[src/rtl/alu_result_buffer.sv]
// alu_result_buffer: first-word fall-through FIFO that holds ALU results (z, ex, op)
// between the ALU and its consumer. It also keeps a sticky flag that records
// whether any accepted result had ex=1.
// Optional feature: define ALU_RESULT_ZERO_FLAG_EN to add the out_zero output,
// which is high when the head entry is valid and its z is zero.
module alu_result_buffer #(
  parameter int unsigned WIDTH = 32,
  parameter int unsigned DEPTH = 4
) (
  input  logic                     clk,
  input  logic                     reset_n,
  input  logic                     in_valid,
  output logic                     in_ready,
  input  logic [WIDTH-1:0]         in_z,
  input  logic                     in_ex,
  input  logic [2:0]               in_op,
  output logic                     out_valid,
  input  logic                     out_ready,
  output logic [WIDTH-1:0]         out_z,
  output logic                     out_ex,
  output logic [2:0]               out_op,
  input  logic                     flush,
  output logic [$clog2(DEPTH):0]   count,
`ifdef ALU_RESULT_ZERO_FLAG_EN
  output logic                     out_zero,
`endif
  output logic                     ex_seen
);

  localparam int unsigned PtrW = $clog2(DEPTH);
  localparam int unsigned CntW = PtrW + 1;

  typedef struct packed {
    logic [WIDTH-1:0] z;
    logic             ex;
    logic [2:0]       op;
  } entry_t;

  entry_t          mem_q [DEPTH];
  entry_t          head;
  logic [PtrW-1:0] wr_ptr_q, wr_ptr_d;
  logic [PtrW-1:0] rd_ptr_q, rd_ptr_d;
  logic [CntW-1:0] count_q, count_d;
  logic            ex_seen_q, ex_seen_d;
  logic            push, pop;

  // Advance a pointer, wrapping from DEPTH-1 back to 0.
  function automatic logic [PtrW-1:0] ptr_inc(input logic [PtrW-1:0] p);
    if (p == PtrW'(DEPTH - 1)) begin
      return '0;
    end
    return p + PtrW'(1);
  endfunction

  // Handshake flags; both derive from registered occupancy only, so no
  // combinational path runs from in_valid/out_ready to the ready/valid outputs.
  always_comb begin
    in_ready  = (count_q < CntW'(DEPTH));
    out_valid = (count_q != '0);
    push      = in_valid & in_ready;
    pop       = out_valid & out_ready;
  end

  // Next-state for pointers, occupancy and the sticky ex flag; flush wins over push/pop.
  always_comb begin
    wr_ptr_d  = wr_ptr_q;
    rd_ptr_d  = rd_ptr_q;
    count_d   = count_q;
    ex_seen_d = ex_seen_q;
    if (flush) begin
      wr_ptr_d  = '0;
      rd_ptr_d  = '0;
      count_d   = '0;
      ex_seen_d = 1'b0;
    end else begin
      if (push) begin
        wr_ptr_d = ptr_inc(wr_ptr_q);
        if (in_ex) begin
          ex_seen_d = 1'b1;
        end
      end
      if (pop) begin
        rd_ptr_d = ptr_inc(rd_ptr_q);
      end
      unique case ({push, pop})
        2'b10:   count_d = count_q + CntW'(1);
        2'b01:   count_d = count_q - CntW'(1);
        default: count_d = count_q;
      endcase
    end
  end

  // Control state register with asynchronous active-low reset.
  always_ff @(posedge clk or negedge reset_n) begin
    if (!reset_n) begin
      wr_ptr_q  <= '0;
      rd_ptr_q  <= '0;
      count_q   <= '0;
      ex_seen_q <= 1'b0;
    end else begin
      wr_ptr_q  <= wr_ptr_d;
      rd_ptr_q  <= rd_ptr_d;
      count_q   <= count_d;
      ex_seen_q <= ex_seen_d;
    end
  end

  // Entry storage; not reset because the head outputs are masked while empty.
  always_ff @(posedge clk) begin
    if (push && !flush) begin
      mem_q[wr_ptr_q] <= '{z: in_z, ex: in_ex, op: in_op};
    end
  end

  // Head fields straight from storage, forced to zero when nothing is valid.
  always_comb begin
    head   = mem_q[rd_ptr_q];
    out_z  = '0;
    out_ex = 1'b0;
    out_op = 3'b000;
    if (out_valid) begin
      out_z  = head.z;
      out_ex = head.ex;
      out_op = head.op;
    end
  end

  assign count   = count_q;
  assign ex_seen = ex_seen_q;

`ifdef ALU_RESULT_ZERO_FLAG_EN
  // out_z is already zero when empty, so the out_valid term is what matters.
  assign out_zero = out_valid && (out_z == '0);
`endif

endmodule

[config.mk]
export PLATFORM = asap7
export DESIGN_NAME = alu_result_buffer
export DESIGN_NICKNAME = d
export VERILOG_FILES = /design/src/rtl/alu_result_buffer.sv
export SDC_FILE = /design/constraint.sdc
export NUM_CORES = 1
export LEC_CHECK = 0
export BUFFER_PORTS_ARGS = -buffer_cell BUFx2_ASAP7_75t_R
export CAP_MARGIN = 20
export CORE_ASPECT_RATIO = 0.5
export CORE_MARGIN = 2
export CORE_UTILIZATION = 63
export CORNER = TC
export CTS_CLUSTER_SIZE = 25
export DETAILED_ROUTE_END_ITERATION = 8
export PLACE_DENSITY = 0.86
export SYNTH_ARGS = -nofsm -noshare
export SYNTH_HDL_FRONTEND = slang
export SYNTH_SLANG_ARGS = --single-unit
[constraint.sdc]
# times in ps, capacitances in fF
create_clock -name clk -period 670 [get_ports clk]
set_input_delay 67 -clock clk [delete_from_list [all_inputs] [get_ports clk]]
set_output_delay 67 -clock clk [all_outputs]
set_load 1 [all_outputs]
Yosys cells after proc, flatten, opt, wreduce, memory -nomap -nowiden

Memories as Yosys holds them, arrays and structs flattened.
Index checks and enable logic that the tools add are counted.

Add/subtract/negate cells: 4
$lt $le $gt $ge: 1
Equal/unequal tests: 4
Mux-type cells: 24
Bitwise gates (word level): 2
Reductions and logical operators: 8

Operators with widths:

| kind                | number |
|---|---|
| $mux 32             | 1 |
| $mux 2              | 8 |
| $mux 1              | 12 |
| $eq 2x2->1 const B  | 3 |
| $mux 3              | 2 |
| $pmux 3 s2          | 1 |
| $reduce_bool 2->1   | 3 |
| $reduce_bool 3->1   | 2 |
| $add 2x1->2 const B | 2 |
| $add 3x1->3 const B | 1 |
| $lt 3x3->1 const B  | 1 |
| $sub 3x1->3 const B | 1 |
| $and 1x1->1         | 2 |
| $eq 2x1->1 const B  | 1 |
| $reduce_and 2->1    | 1 |
| $logic_and 1x1->1   | 1 |
| $logic_not 1->1     | 1 |

Register bits: 8
Bits in writable memories: 144
Input bits: 41
Output and inout port bits: 42
Word-level logic and storage cells: 48
Memories: 1

Memory list:

| memory | words | width | read ports | clocked after Yosys merged registers in | write ports | RTL line | text |
|---|---|---|---|---|---|---|---|
| mem_q  | 4     | 36    | 1          | 0                                       | 1           | 39       | `entry_t mem_q [DEPTH];` |

Longest topological paths before layout

Gate-level depths: netlist of run 1.

Depth in word-level cells: 7
Depth in mapped cells: 8
Mapped depth without buffers: 7

Worst setup path after synthesis of run 1

Ideal clock, no wire load.

Path kind: register -> register
From: reg count_q[2], in the netlist count[2]
To: reg count_q[2], in the netlist count[2]
Setup time: 21.2 ps
Arrival: 266.0 ps
Required time: 648.8 ps
Setup slack: 382.8 ps
Cell stages (with the launch flop): 8
Path buffers: 1
Clock period less this slack: 287.2 ps
Path through: DFFASRHQNx1 -> BUFx3 -> NAND3x1 -> AND3x1 -> INVx1 -> FAx1 -> OA21x2 -> AO221x1

Cells in the longest elaborated chain, start to end: 5
Elaborated cells on any way between the ends: 11
Those cells by class: add/sub (2); order compare (1); eq/ne (2); mux (2); bitwise (2); reduce/logical (2)

RTL lines:

| what                                                   | RTL line | text |
|---|---|---|
| start: declaration                                     | 43       | `logic [CntW-1:0] count_q, count_d;` |
| start signal: assignment                               | 103      | `count_q <= count_d;` |
| $lt 3x3->1 / $reduce_bool 3->1 (equally long branches) | 58, 59   |  |
| $and 1x1->1, on equally long branches                  | 60, 61   |  |
| $eq 2x1->1 / $eq 2x2->1 (equally long branches)        | 85       | `unique case ({push, pop})` |
| $pmux 3 s2                                             | 85       |  |
| $mux 3                                                 | 70       | `if (flush) begin` |

Several ways; a longest one is shown, not always the timed one.
A chain may end at the register's enable or synchronous reset.

Worst setup path after layout of run 1

From: reg rd_ptr_q[1]
To: out out_z[0]

Cells in the longest elaborated chain, start to end: 2

RTL lines:

| what                     | RTL line | text |
|---|---|---|
| start: declaration       | 42       | `logic [PtrW-1:0] rd_ptr_q, rd_ptr_d;` |
| start signal: assignment | 102      | `rd_ptr_q <= rd_ptr_d;` |
| $mem_v2 4x36             | --       |  |
| $mux 32                  | 121      | `if (out_valid) begin` |
| end: declaration         | 19       | `output logic [WIDTH-1:0] out_z,` |

No other way between the ends.

==> summary.md, run 1 <==
| Metric | Value |
|---|---|
| Status | finished, final reports clean |
| GRT Resource Usage Total | 7.664% |
| Sw Pwr | 451.2 uW |
| Port Buffers | 82 |
| Post-cts sizing count | 0 |
| CP startpoint kind | flop |
| Total CTS buffers | 17 |
| Period minus WS final | 629.8 ps |
| DP Wirelength | 1180 um |
| Worst hold path class | in2async |
| Crit path max fanout | 38 |
| I/O pins | 83 |
| Critical Path AT | 563 ps |
| Peak Freq | 1588 MHz |
| Synth warnings | 1 |
| Clock Latency Late Sink | 86 ps |
| Post-Syn Area per Cell | 0.1323 um^2 |
| Max-cap viol count | 0 |
| Number of global-route vias before repair | 6095 |
| Combinational share of power | 39.2% |
| Critical-path cell list | INVx1, OA211x2, OA21x2, BUFx2 |
| First-pass GRT wire length | 3001 um |
| Worst vdd rail ir drop | 3.954 mV |
| CTS tree | built |
| Setup TNS | 0 ps |
| Via density | 7.065 |
| Clock share of power | 19.6% |
| Share of layout cells above drive strength 1 | 40.02% |
| Final layout net count | 901 |
| Fin cells | 938 |
| Pins over their slew limit | 0 |
| Postcts setup bufs | 0 |
| Max Root-Sink Buffers | 2 |
| Crit end category | output pin |
| DRT Pass-1 Iters | 4 |
| Sequential power share | 41.2% |
| Leak | 94.34 nW |
| Least-Margin Pin Slew | 285.6 ps |
| Yosys top cell by area | DFFHQNx1 |
| Setup Crit Path Kind | reg2out |
| Die area | 294.5 um^2 |
| Initial DRC count | 192 |
| Largest net degree at the start of global routing | 81 |
| Post-synth top area share | 39.58% |
| CTS Hold Bufs | 3 |
| CP bufs+invs | 2 |
| Die X | 22.35 um |
| Top-count cell post-synth | NOR2x1 |
| Critical-path top delay cell | DFFASRHQNx1 |
| Ys flop type | DFFHQNx1 |
| Endpoints failing setup | 0 |
| Die outline height | 13.18 um |
| P per Cell Area | 13100 nW/um^2 |
| Total grt overflow | 0 |
| Part of the Yosys area used for sequential elements | 42.44% |
| Max-Slew Margin vs Limit | 10.75% |
| Detail Route Antenna Nets | 0 |
| Synth area leaders | DFFHQNx1 (40%), NOR2x1 (12%), AO21x2 (9.7%), OA211x2 (7.9%), NAND2x1 (6.3%) |
| Synth unique cells | 29 |
| Area delta synth->final | 6.980% |
| RD Place Congestion | 0.5471 |
| Synth cell count leaders | NOR2x1 (145), DFFHQNx1 (144), AO21x2 (101), INVx1 (83), NAND2x1 (76) |
| H-tree Lvls | 4 |
| Final hold violations | 0 |
| Crit path largest cell delay | 166 ps |
| Routed via count | 6627 |
| Core area | 162.6 um^2 |
| Int Power | 1.036 mW |
| Clk slew on worst S/H paths | 17 ps |
| CTS sink count | 152 |
| CTS root buf | BUFx4 |
| Family with the most delay on the worst path | buffers and inverters |
| Hold Slack | 7.298 ps |
| Synthesized cell area | 106.1 um^2 |
| Inst Count DP | 903 |
| DR WL/cell | 1.968 um |
| Cells after Synth | 802 |
| Asr flop ratio synth | 5.263% |
| Starting density of the core | 65.24% |
| RSZ-0062 raised after global routing | no |
| Period Utilization, post-route | 94.00% |
| Antenna diode count | 0 |
| DRC Markers | 0 |
| Sw frac | 30.33% |
| Clock Skew | 7.557 ps |
| Placement Rows | 33 |
| CP Data Required Time | 603 ps |
| Flops & latches, synth | 152 |
| Routed wire length | 1846 um |
## tightest hold or removal path, stage by stage
cell and delay [ps]:
BUFx2 13, BUFx2 15, BUFx2 28
## cells by family after synthesis
logic type / after synthesis / synth area share [%]
other: 1 / 0.04123
adders and majority gates: 1 / 0.1924
and+or+nand+nor: 240 / 20.48
buffers and inverters: 146 / 10.98
DFF: 152 / 42.44
xor gates and xnor gates: 3 / 0.4535
AOI/OAI and AO/OA: 259 / 25.42
## routing by layer
layer	wire length, um	GRT usage [%]	vias up
M7	0	0	-
M1	-	-	2732
M5	52	2.119	0
M4	147	2.456	74
M2	747	17.59	3494
M6	0	0	0
M3	898	15.12	327
## final timing paths
check / startpoint / to / slack (ps) / depth (start not counted)
max reg2reg: count[2] / mem_q[2][34] / 274 / 4
max in group asynchronous: reset_n / rd_ptr_q[0] / 640 / 3
max: rd_ptr_q[1] / out_z[0] / 40 / 4
min reg2reg: mem_q[1][31] / mem_q[1][31] / 67 / 2
min: reset_n / count[1] / 7 / 3
min in group clk: in_z[21] / mem_q[0][25] / 8 / 2
## power by group through the flow
stage | Clock (mW) | Combinational, mW | Sequential [mW]
after CTS | 0.293 | 0.587 | 0.613
after detailed placement | 0 | 0.583 | 0.621
after global routing | 0.302 | 0.617 | 0.621
final | 0.292 | 0.583 | 0.612
after floorplan | 0 | 0.508 | 0.608
after global placement | 0 | 0.577 | 0.619
## cells in the final DEF, fill, tap and decap left out, drive strengths merged
master	count
XNOR2	3
DFFHQN	144
OA21	39
FA	1
TIEHI	8
OAI21	2
AO221	1
NAND2	76
OR3	2
DFFASRHQN	8
AND5	4
AOI21	1
AND2	4
NAND3	1
BUF	119
AND3	6
AO21	143
AO32	1
NOR2	145
OA211	72
OR2	1
OR4	1
INV	90
## cell type report
type	count	area, um^2
clock buffers	26	5.745
clock inverters	6	0.4957
fillers	824	49.12
inverters	84	3.689
multi-input cells	503	49.38
flip-flops and latches	152	45.02
well taps	66	1.925
tie cells	8	0.3499
repair buffers	93	6.896
## stage by stage
stage	total power [mW]	setup WS [ps]	utilization (%)	instance area, um^2
after global routing	1.540	14.98	69.80	113.5
after global placement	1.196	138.8	65.82	107.0
after detailed placement	1.204	138.7	65.82	107.0
final	1.487	40.23	69.80	113.5
after floorplan	1.116	382.8	-	106.4
after CTS	1.493	47.00	69.80	113.5
## sequential cells by signal (all words and copies together), names as in the netlist
name      count
wr_ptr_q      2
count         3
mem_q       144
ex_seen       1
rd_ptr_q      2
(Power assumes the default switching activity.)
==> run 2, diff against run 1 <==
CELL_PAD_IN_SITES_DETAIL_PLACEMENT = 0   (was unset)
CELL_PAD_IN_SITES_GLOBAL_PLACEMENT = 1   (was unset)
CORE_UTILIZATION = 51   (was 63)
PLACE_DENSITY = unset   (was 0.86)
PLACE_DENSITY_LB_ADDON = 0.1   (was unset)
==> run 2 against run 1 <==
  * Utilization decreased by 14 points
  * Sequential power decreased by 0.7%
  * Die area increased by 18%
  * Sequential cell count unchanged
  * Clock power decreased by 9.9%
  * Non-clock buffer count increased by 1
  * Register-to-register slack improved by 9 ps
  * Clock skew decreased by 2.4 ps
  * Worst hold slack improved by 1.4 ps
  * Critical path depth increased by 1
  * Global-route usage decreased by 1.1 points
  * Routed wire length decreased by 1.1%
  * Largest cell class unchanged
==> summary.md, run 2 (synthesis results as in run 1) <==
| Metric | Value |
|---|---|
| Max Root-Sink Buffers | 2 (unchanged) |
| CP startpoint kind | flop |
| Inst Count DP | 912 (+1.0%) |
| Max reg flops | 144 (unchanged) |
| Postcts setup bufs | 0 (unchanged) |
| CP Data Required Time | 603 ps (about the same) |
| CTS tree | built |
| Endpoints failing setup | 0 (unchanged) |
| Final hold violations | 0 (unchanged) |
| Crit path max fanout | 70 (+84%) |
| Period minus WS final | 445.4 ps (-184.4 ps) |
| Die X | 24.40 um (+9.1%) |
| Setup TNS | 0 ps (unchanged) |
| Via density | 6.900 (-2.3%) |
| Die outline height | 14.20 um (+7.8%) |
| Most frequent cells in the layout | NOR2x1 (145), DFFHQNx1 (144), AO21x2 (101) |
| Sequential power share | 41.9% (+0.7 points) |
| Largest net degree at the start of global routing | 76 (-6.2%) |
| GRT Resource Usage Total | 6.579% (-1.1 points) |
| Critical Path AT | 378 ps (-184 ps) |
| Total grt overflow | 0 (unchanged) |
| Clock Latency Late Sink | 84 ps (about the same) |
| Leak | 93.66 nW (-0.73%) |
| Worst hold path class | in2reg |
| I/O pins | 83 (unchanged) |
| Port Buffers | 82 (unchanged) |
| Clock share of power | 18.1% (-1.5 points) |
| Max-Slew Margin vs Limit | 18.35% (+7.6 points) |
| Least-Margin Pin Slew | 261.3 ps (-24.34 ps) |
| CTS root buf | BUFx4 |
| Int Power | 1.015 mW (-2.1%) |
| Max-cap viol count | 0 (unchanged) |
| Peak Freq | 2245 MHz (+41%) |
| Placement Rows | 37 (+12%) |
| Crit end category | output pin |
| DR WL/cell | 1.929 um (-2.0%) |
| Die area | 346.4 um^2 (+18%) |
| M2 WL | 827 um (+11%) |
| Routed via count | 6527 (-1.5%) |
| Post-place setup slack | 275.3 ps (+136.6 ps) |
| Status | finished, final reports clean |
| Detail Route Antenna Nets | 0 (unchanged) |
| Final layout net count | 902 (+0.11%) |
| Combinational share of power | 40.0% (+0.8 points) |
| M3 WL | 807 um (-10%) |
| Number of global-route vias before repair | 5972 (-2.0%) |
| First-pass GRT wire length | 2940 um (-2.0%) |
| Post-Route Utilization | 55.83% (-14 points) |
| Clock Skew | 5.182 ps (-2.375 ps) |
| Sw frac | 30.14% (-0.19 points) |
| Area delta synth->final | 6.733% |
| DP Wirelength | 1173 um (-0.55%) |
| Initial DRC count | 182 (-5.2%) |
| Share of layout cells above drive strength 1 | 40.02% (unchanged) |
| Top reg by flops | mem_q |
| Final WS setup | 224.6 ps (+184.4 ps) |
| Worst vdd rail ir drop | 3.382 mV (-14%) |
| Routed wire length | 1825 um (-1.1%) |
| Core area | 202.8 um^2 (+25%) |
| Total CTS buffers | 17 (unchanged) |
| Pwr Total | 1.452 mW (-2.4%) |
| DR WL M4 | 110 um (-25%) |
| RSZ-0062 raised after global routing | no |
| Starting density of the core | 52.31% (-13 points) |
| Setup Crit Path Kind | reg2out |
| DRT Pass-1 Iters | 4 (unchanged) |
| Fin cells | 946 (+0.85%) |
| Antenna diode count | 0 (unchanged) |
| Fill cells | 1104 (+34%) |
| CTS sink count | 152 (unchanged) |
| Period Utilization, post-route | 66.48% (-28 points) |
| Commonest non-fill, non-tap cell in the layout | NOR2x1 |
| DRC Markers | 0 (unchanged) |
| Clk slew on worst S/H paths | 15 ps (-2 ps) |
| RD Place Congestion | 0.5189 (-5.2%) |
| H-tree Lvls | 4 (unchanged) |
| Sw Pwr | 437.7 uW (-3.0%) |
| P per Cell Area | 12830 nW/um^2 (-2.1%) |
| Pins over their slew limit | 0 (unchanged) |
-- run 2: cell count changes in the layout (fill, tap and decap cells not counted) --
| cell | previous run | this run |
|---|---|---|
| BUFx6f | 0 | 2 |
| BUFx3 | 8 | 7 |
| INVx5 | 2 | 0 |
| BUFx24 | 4 | 1 |
| BUFx4f | 0 | 3 |
| BUFx2 | 88 | 87 |
| BUFx10 | 18 | 21 |
| INVx3 | 4 | 3 |
-- run 2: layer usage --
layer  GRT usage (%)  up-vias  part of all wire, %
M7                 0        -                    0
M6                 0        0                    0
M5             2.420        0                  4.3
M4             2.378       75                  6.0
M3             12.09      222                   44
M2             15.39     3497                   45
M1                 -     2733                    -
-- run 2: what timing repair did --
action | CTS | global route
hold buffers | 3 | 0
hold endpoints to repair | 10 | 0
gates resized for setup | 0 | 0
-- run 2: power groups by stage --
stage          Clock (mW)  Combinational (mW)  Sequential, mW
2_1_floorplan           0               0.508           0.608
3_3_place_gp            0               0.580           0.617
3_5_place_dp            0               0.583           0.618
4_1_cts             0.267               0.586           0.609
5_1_grt             0.276               0.618           0.617
6_report            0.263               0.581           0.608
-- run 2: metrics by stage --
| step | area (um^2) | hold WS [ps] |
|---|---|---|
| after floorplan | 106.4 | 45.84 |
| after global placement | 107.5 | 67.15 |
| after detailed placement | 107.5 | 67.35 |
| after CTS | 113.2 | 4.927 |
| after global routing | 113.2 | 2.375 |
| final | 113.2 | 8.705 |
-- run 2: final cells by class --
type / instances / area, um^2 / share of cell area (%)
multi-input cells: 503 / 49.38 / 43.61
inverters: 84 / 3.689 / 3.257
repair buffers: 94 / 7.100 / 6.270
clock inverters: 3 / 0.2187 / 0.1931
well taps: 74 / 2.158 / 1.905
flip-flops and latches: 152 / 45.02 / 39.76
tie cells: 8 / 0.3499 / 0.3090
clock buffers: 28 / 5.322 / 4.699
-- run 2: final timing paths --
kind / startpoint / end / slack, ps / cells after the start
hold / removal: in_z[26] / mem_q[0][30] / 9 / 2
setup / recovery: rd_ptr_q[0] / out_z[6] / 225 / 5
min in group asynchronous: reset_n / count[1] / 10 / 3
max in group asynchronous: reset_n / rd_ptr_q[1] / 640 / 3
hold reg to reg: mem_q[1][31] / mem_q[1][31] / 67 / 2
setup reg to reg: count[2] / mem_q[3][25] / 283 / 4
-- run 2: worst max-delay path, cell delays in order (launching register included) --
cell and delay (ps):
DFFASRHQNx1 65, BUFx3 66, NAND2x1 42, OA211x2 35, OA21x2 23, BUFx2 19
==> run 3, diff against run 2 <==
CORE_UTILIZATION = 43   (was 51)
clock period = 380 ps   (was 670 ps; I/O delays follow)
==> run 3 against run 2 <==
  * The run now ends with negative hold slack unresolved
  * Sequential share of layout area down 4.2 points
  * Non-clock buffer count grew 91
  * Setup slack got worse by 220 ps
  * Register-to-register slack got worse by 200 ps
  * Combinational power rose by 110%
  * Highest routed layer unchanged
==> summary.md, run 3 (synthesis results as in run 1) <==
| Metric | Value |
|---|---|
| RD Place Congestion | 0.5116 (-1.4%) |
| Fill cells | 1279 (+16%) |
| CTS tree | built |
| Share of layout cells above drive strength 1 | 47.30% (+7.3 points) |
| Max-Slew Margin vs Limit | 45.56% (+27 points) |
| Inst Count DP | 921 (+0.99%) |
| Clock Skew | 8.005 ps (+2.823 ps) |
| M3 WL | 969 um (+20%) |
| Final hold violations | 1 (+1) |
| Die outline height | 15.11 um (+6.4%) |
| Failing checks | negative hold slack |
| DRC Markers | 0 (unchanged) |
| Status | finished, violations left |
| Hold Slack | -0.9264 ps (-9.632 ps) |
| Starting density of the core | 44.37% (-7.9 points) |
| Initial DRC count | 162 (-11%) |
| Fin cells | 1044 (+10%) |
| Max Root-Sink Buffers | 2 (unchanged) |
| Area delta synth->final | 19.33% |
| Total CTS buffers | 17 (unchanged) |
| Crit end category | output pin |
| First-pass GRT wire length | 3160 um (+7.5%) |
| Sequential power share | 37.3% (-4.6 points) |
| Detail Route Antenna Nets | 0 (unchanged) |
| CP startpoint kind | flop |
| Antenna diode count | 0 (unchanged) |
| DRT Pass-1 Iters | 3 (-1) |
| Clock share of power | 21.1% (+3.0 points) |
| Placed standard-cell area | 108.4 um^2 (+0.90%) |
| Commonest non-fill, non-tap cell in the layout | BUFx2 |
| Top reg by flops | mem_q |
| Combinational share of power | 41.6% (+1.6 points) |
| Sw frac | 29.76% (-0.38 points) |
| DP Wirelength | 1168 um (-0.45%) |
| Finished Cell Area | 126.6 um^2 (+12%) |
| Largest net degree at the start of global routing | 141 (+86%) |
| Period Utilization, post-route | 98.22% |
| Setup Crit Path Kind | reg2out |
| Die area | 396.0 um^2 (+14%) |
| DR WL M4 | 132 um (+20%) |
| M2 WL | 1013 um (+22%) |
| Via density | 6.794 (-1.5%) |
| Routed wire length | 2202 um (+21%) |
| CP Data Required Time | 342 ps (-261 ps) |
| Max reg flops | 144 (unchanged) |
| Pwr Total | 2.900 mW (+100%) |
| RSZ-0062 raised after global routing | yes |
| Number of global-route vias before repair | 6248 (+4.6%) |
| Worst vdd rail ir drop | 6.723 mV (+99%) |
| Pins over their slew limit | 0 (unchanged) |
| Sw Pwr | 862.8 uW (+97%) |
| Die X | 26.21 um (+7.4%) |
| Core area | 239.1 um^2 (+18%) |
| GRT Resource Usage Total | 6.265% (-0.31 points) |
| Routed via count | 7093 (+8.7%) |
| Endpoints failing setup | 0 (unchanged) |
| Least-Margin Pin Slew | 174.2 ps (-87.05 ps) |
| CTS sink count | 152 (unchanged) |
| I/O pins | 83 (unchanged) |
| Port Buffers | 82 (unchanged) |
| Most frequent cells in the layout | BUFx2 (148), NOR2x1 (145), DFFHQNx1 (144) |
| DR WL/cell | 2.109 um (+9.3%) |
| Int Power | 2.037 mW (+100%) |
| Clock Latency Late Sink | 80 ps (-4 ps) |
| Critical Path AT | 335 ps (-43 ps) |
| P per Cell Area | 22900 nW/um^2 (+79%) |
| Period minus WS final | 373.2 ps |
| H-tree Lvls | 4 (unchanged) |
| Placement Rows | 40 (+8.1%) |
| Total grt overflow | 0 (unchanged) |
| Peak Freq | 2679 MHz |
| Final layout net count | 993 (+10%) |
| Clk slew on worst S/H paths | 14 ps (about the same) |
| Worst hold path class | in2reg |
| Max-cap viol count | 0 (unchanged) |
| Leak | 115.7 nW (+24%) |
| Crit path max fanout | 8 (-89%) |
| CTS root buf | BUFx8 |
run 3: cell count changes in the layout (fill, tap and decap cells not counted), sizes merged:
cell  delta
INV      -1
BUF     +93
run 3: cell type report:
class                           count  area, um^2  area share, %
Multi-Input combinational cell    503       50.26          39.69
Tap cell                           80       2.333          1.842
Timing Repair Buffer              185       17.38          13.73
Inverter                           84       3.689          2.913
Sequential cell                   152       45.02          35.56
Clock buffer                       30       7.436          5.873
Tie cell                            8      0.3499         0.2764
Clock inverter                      2      0.1458         0.1152
run 3: worst paths after layout:
path                                end  cells past startpoint          from  slack, ps
max                              out_ex                      7   rd_ptr_q[0]          7
min                        mem_q[0][11]                      3       in_z[7]       -0.9
max reg2reg                mem_q[2][16]                      5   wr_ptr_q[1]         81
min reg2reg                mem_q[1][31]                      2  mem_q[1][31]         68
max in group asynchronous   rd_ptr_q[1]                      5       reset_n        340
min in group asynchronous      count[0]                      5       reset_n         19
run 3: power groups by stage:
| stage | combinational (mW) | sequential (mW) | clock, mW |
|---|---|---|---|
| 2_1_floorplan | 0.895 | 1.07 | 0 |
| 3_3_place_gp | 1.04 | 1.09 | 0 |
| 3_5_place_dp | 1.04 | 1.09 | 0 |
| 4_1_cts | 1.06 | 1.08 | 0.618 |
| 5_1_grt | 1.27 | 1.10 | 0.635 |
| 6_report | 1.20 | 1.08 | 0.612 |
run 3: what timing repair did:
item                                    4_1_cts  5_1_grt
hold buffers                                 60        4
endpoints found under the hold margin       156        4
cloned                                        0       12
gates resized for setup                       1       33
pin swaps                                     0        9
setup buffers                                 1       13
endpoints found under the setup margin       36       32
run 3: critical path: stages, from the launching register on:
cell,delay [ps]
DFFASRHQNx1,75
BUFx24,37
BUFx6f,23
BUFx16f,25
NAND2x1,9
OA211x2,35
OA21x2,24
BUFx2,20
run 3: metrics by stage:
stage | util, % | setup slack [ps] | TNS, ps | hold slack [ps]
2_1_floorplan | - | 92.76 | 0 | 16.84
3_3_place_gp | 45.35 | 71.17 | 0 | 39.25
3_5_place_dp | 45.35 | 66.16 | 0 | 39.30
4_1_cts | 50.40 | 1.352 | 0 | 0.1911
5_1_grt | 52.95 | -4.495 | -51.79 | 0.3295
6_report | 52.95 | 6.766 | 0 | -0.9264
run 3: routing by layer:
layer | track usage [%] | vias up | share of wire [%]
M4 | 2.169 | 84 | 6.0
M7 | 0 | - | 0
M5 | 2.447 | 0 | 3.9
M2 | 14.67 | 3827 | 46
M6 | 0 | 0 | 0
M3 | 11.48 | 266 | 44
M1 | - | 2916 | -
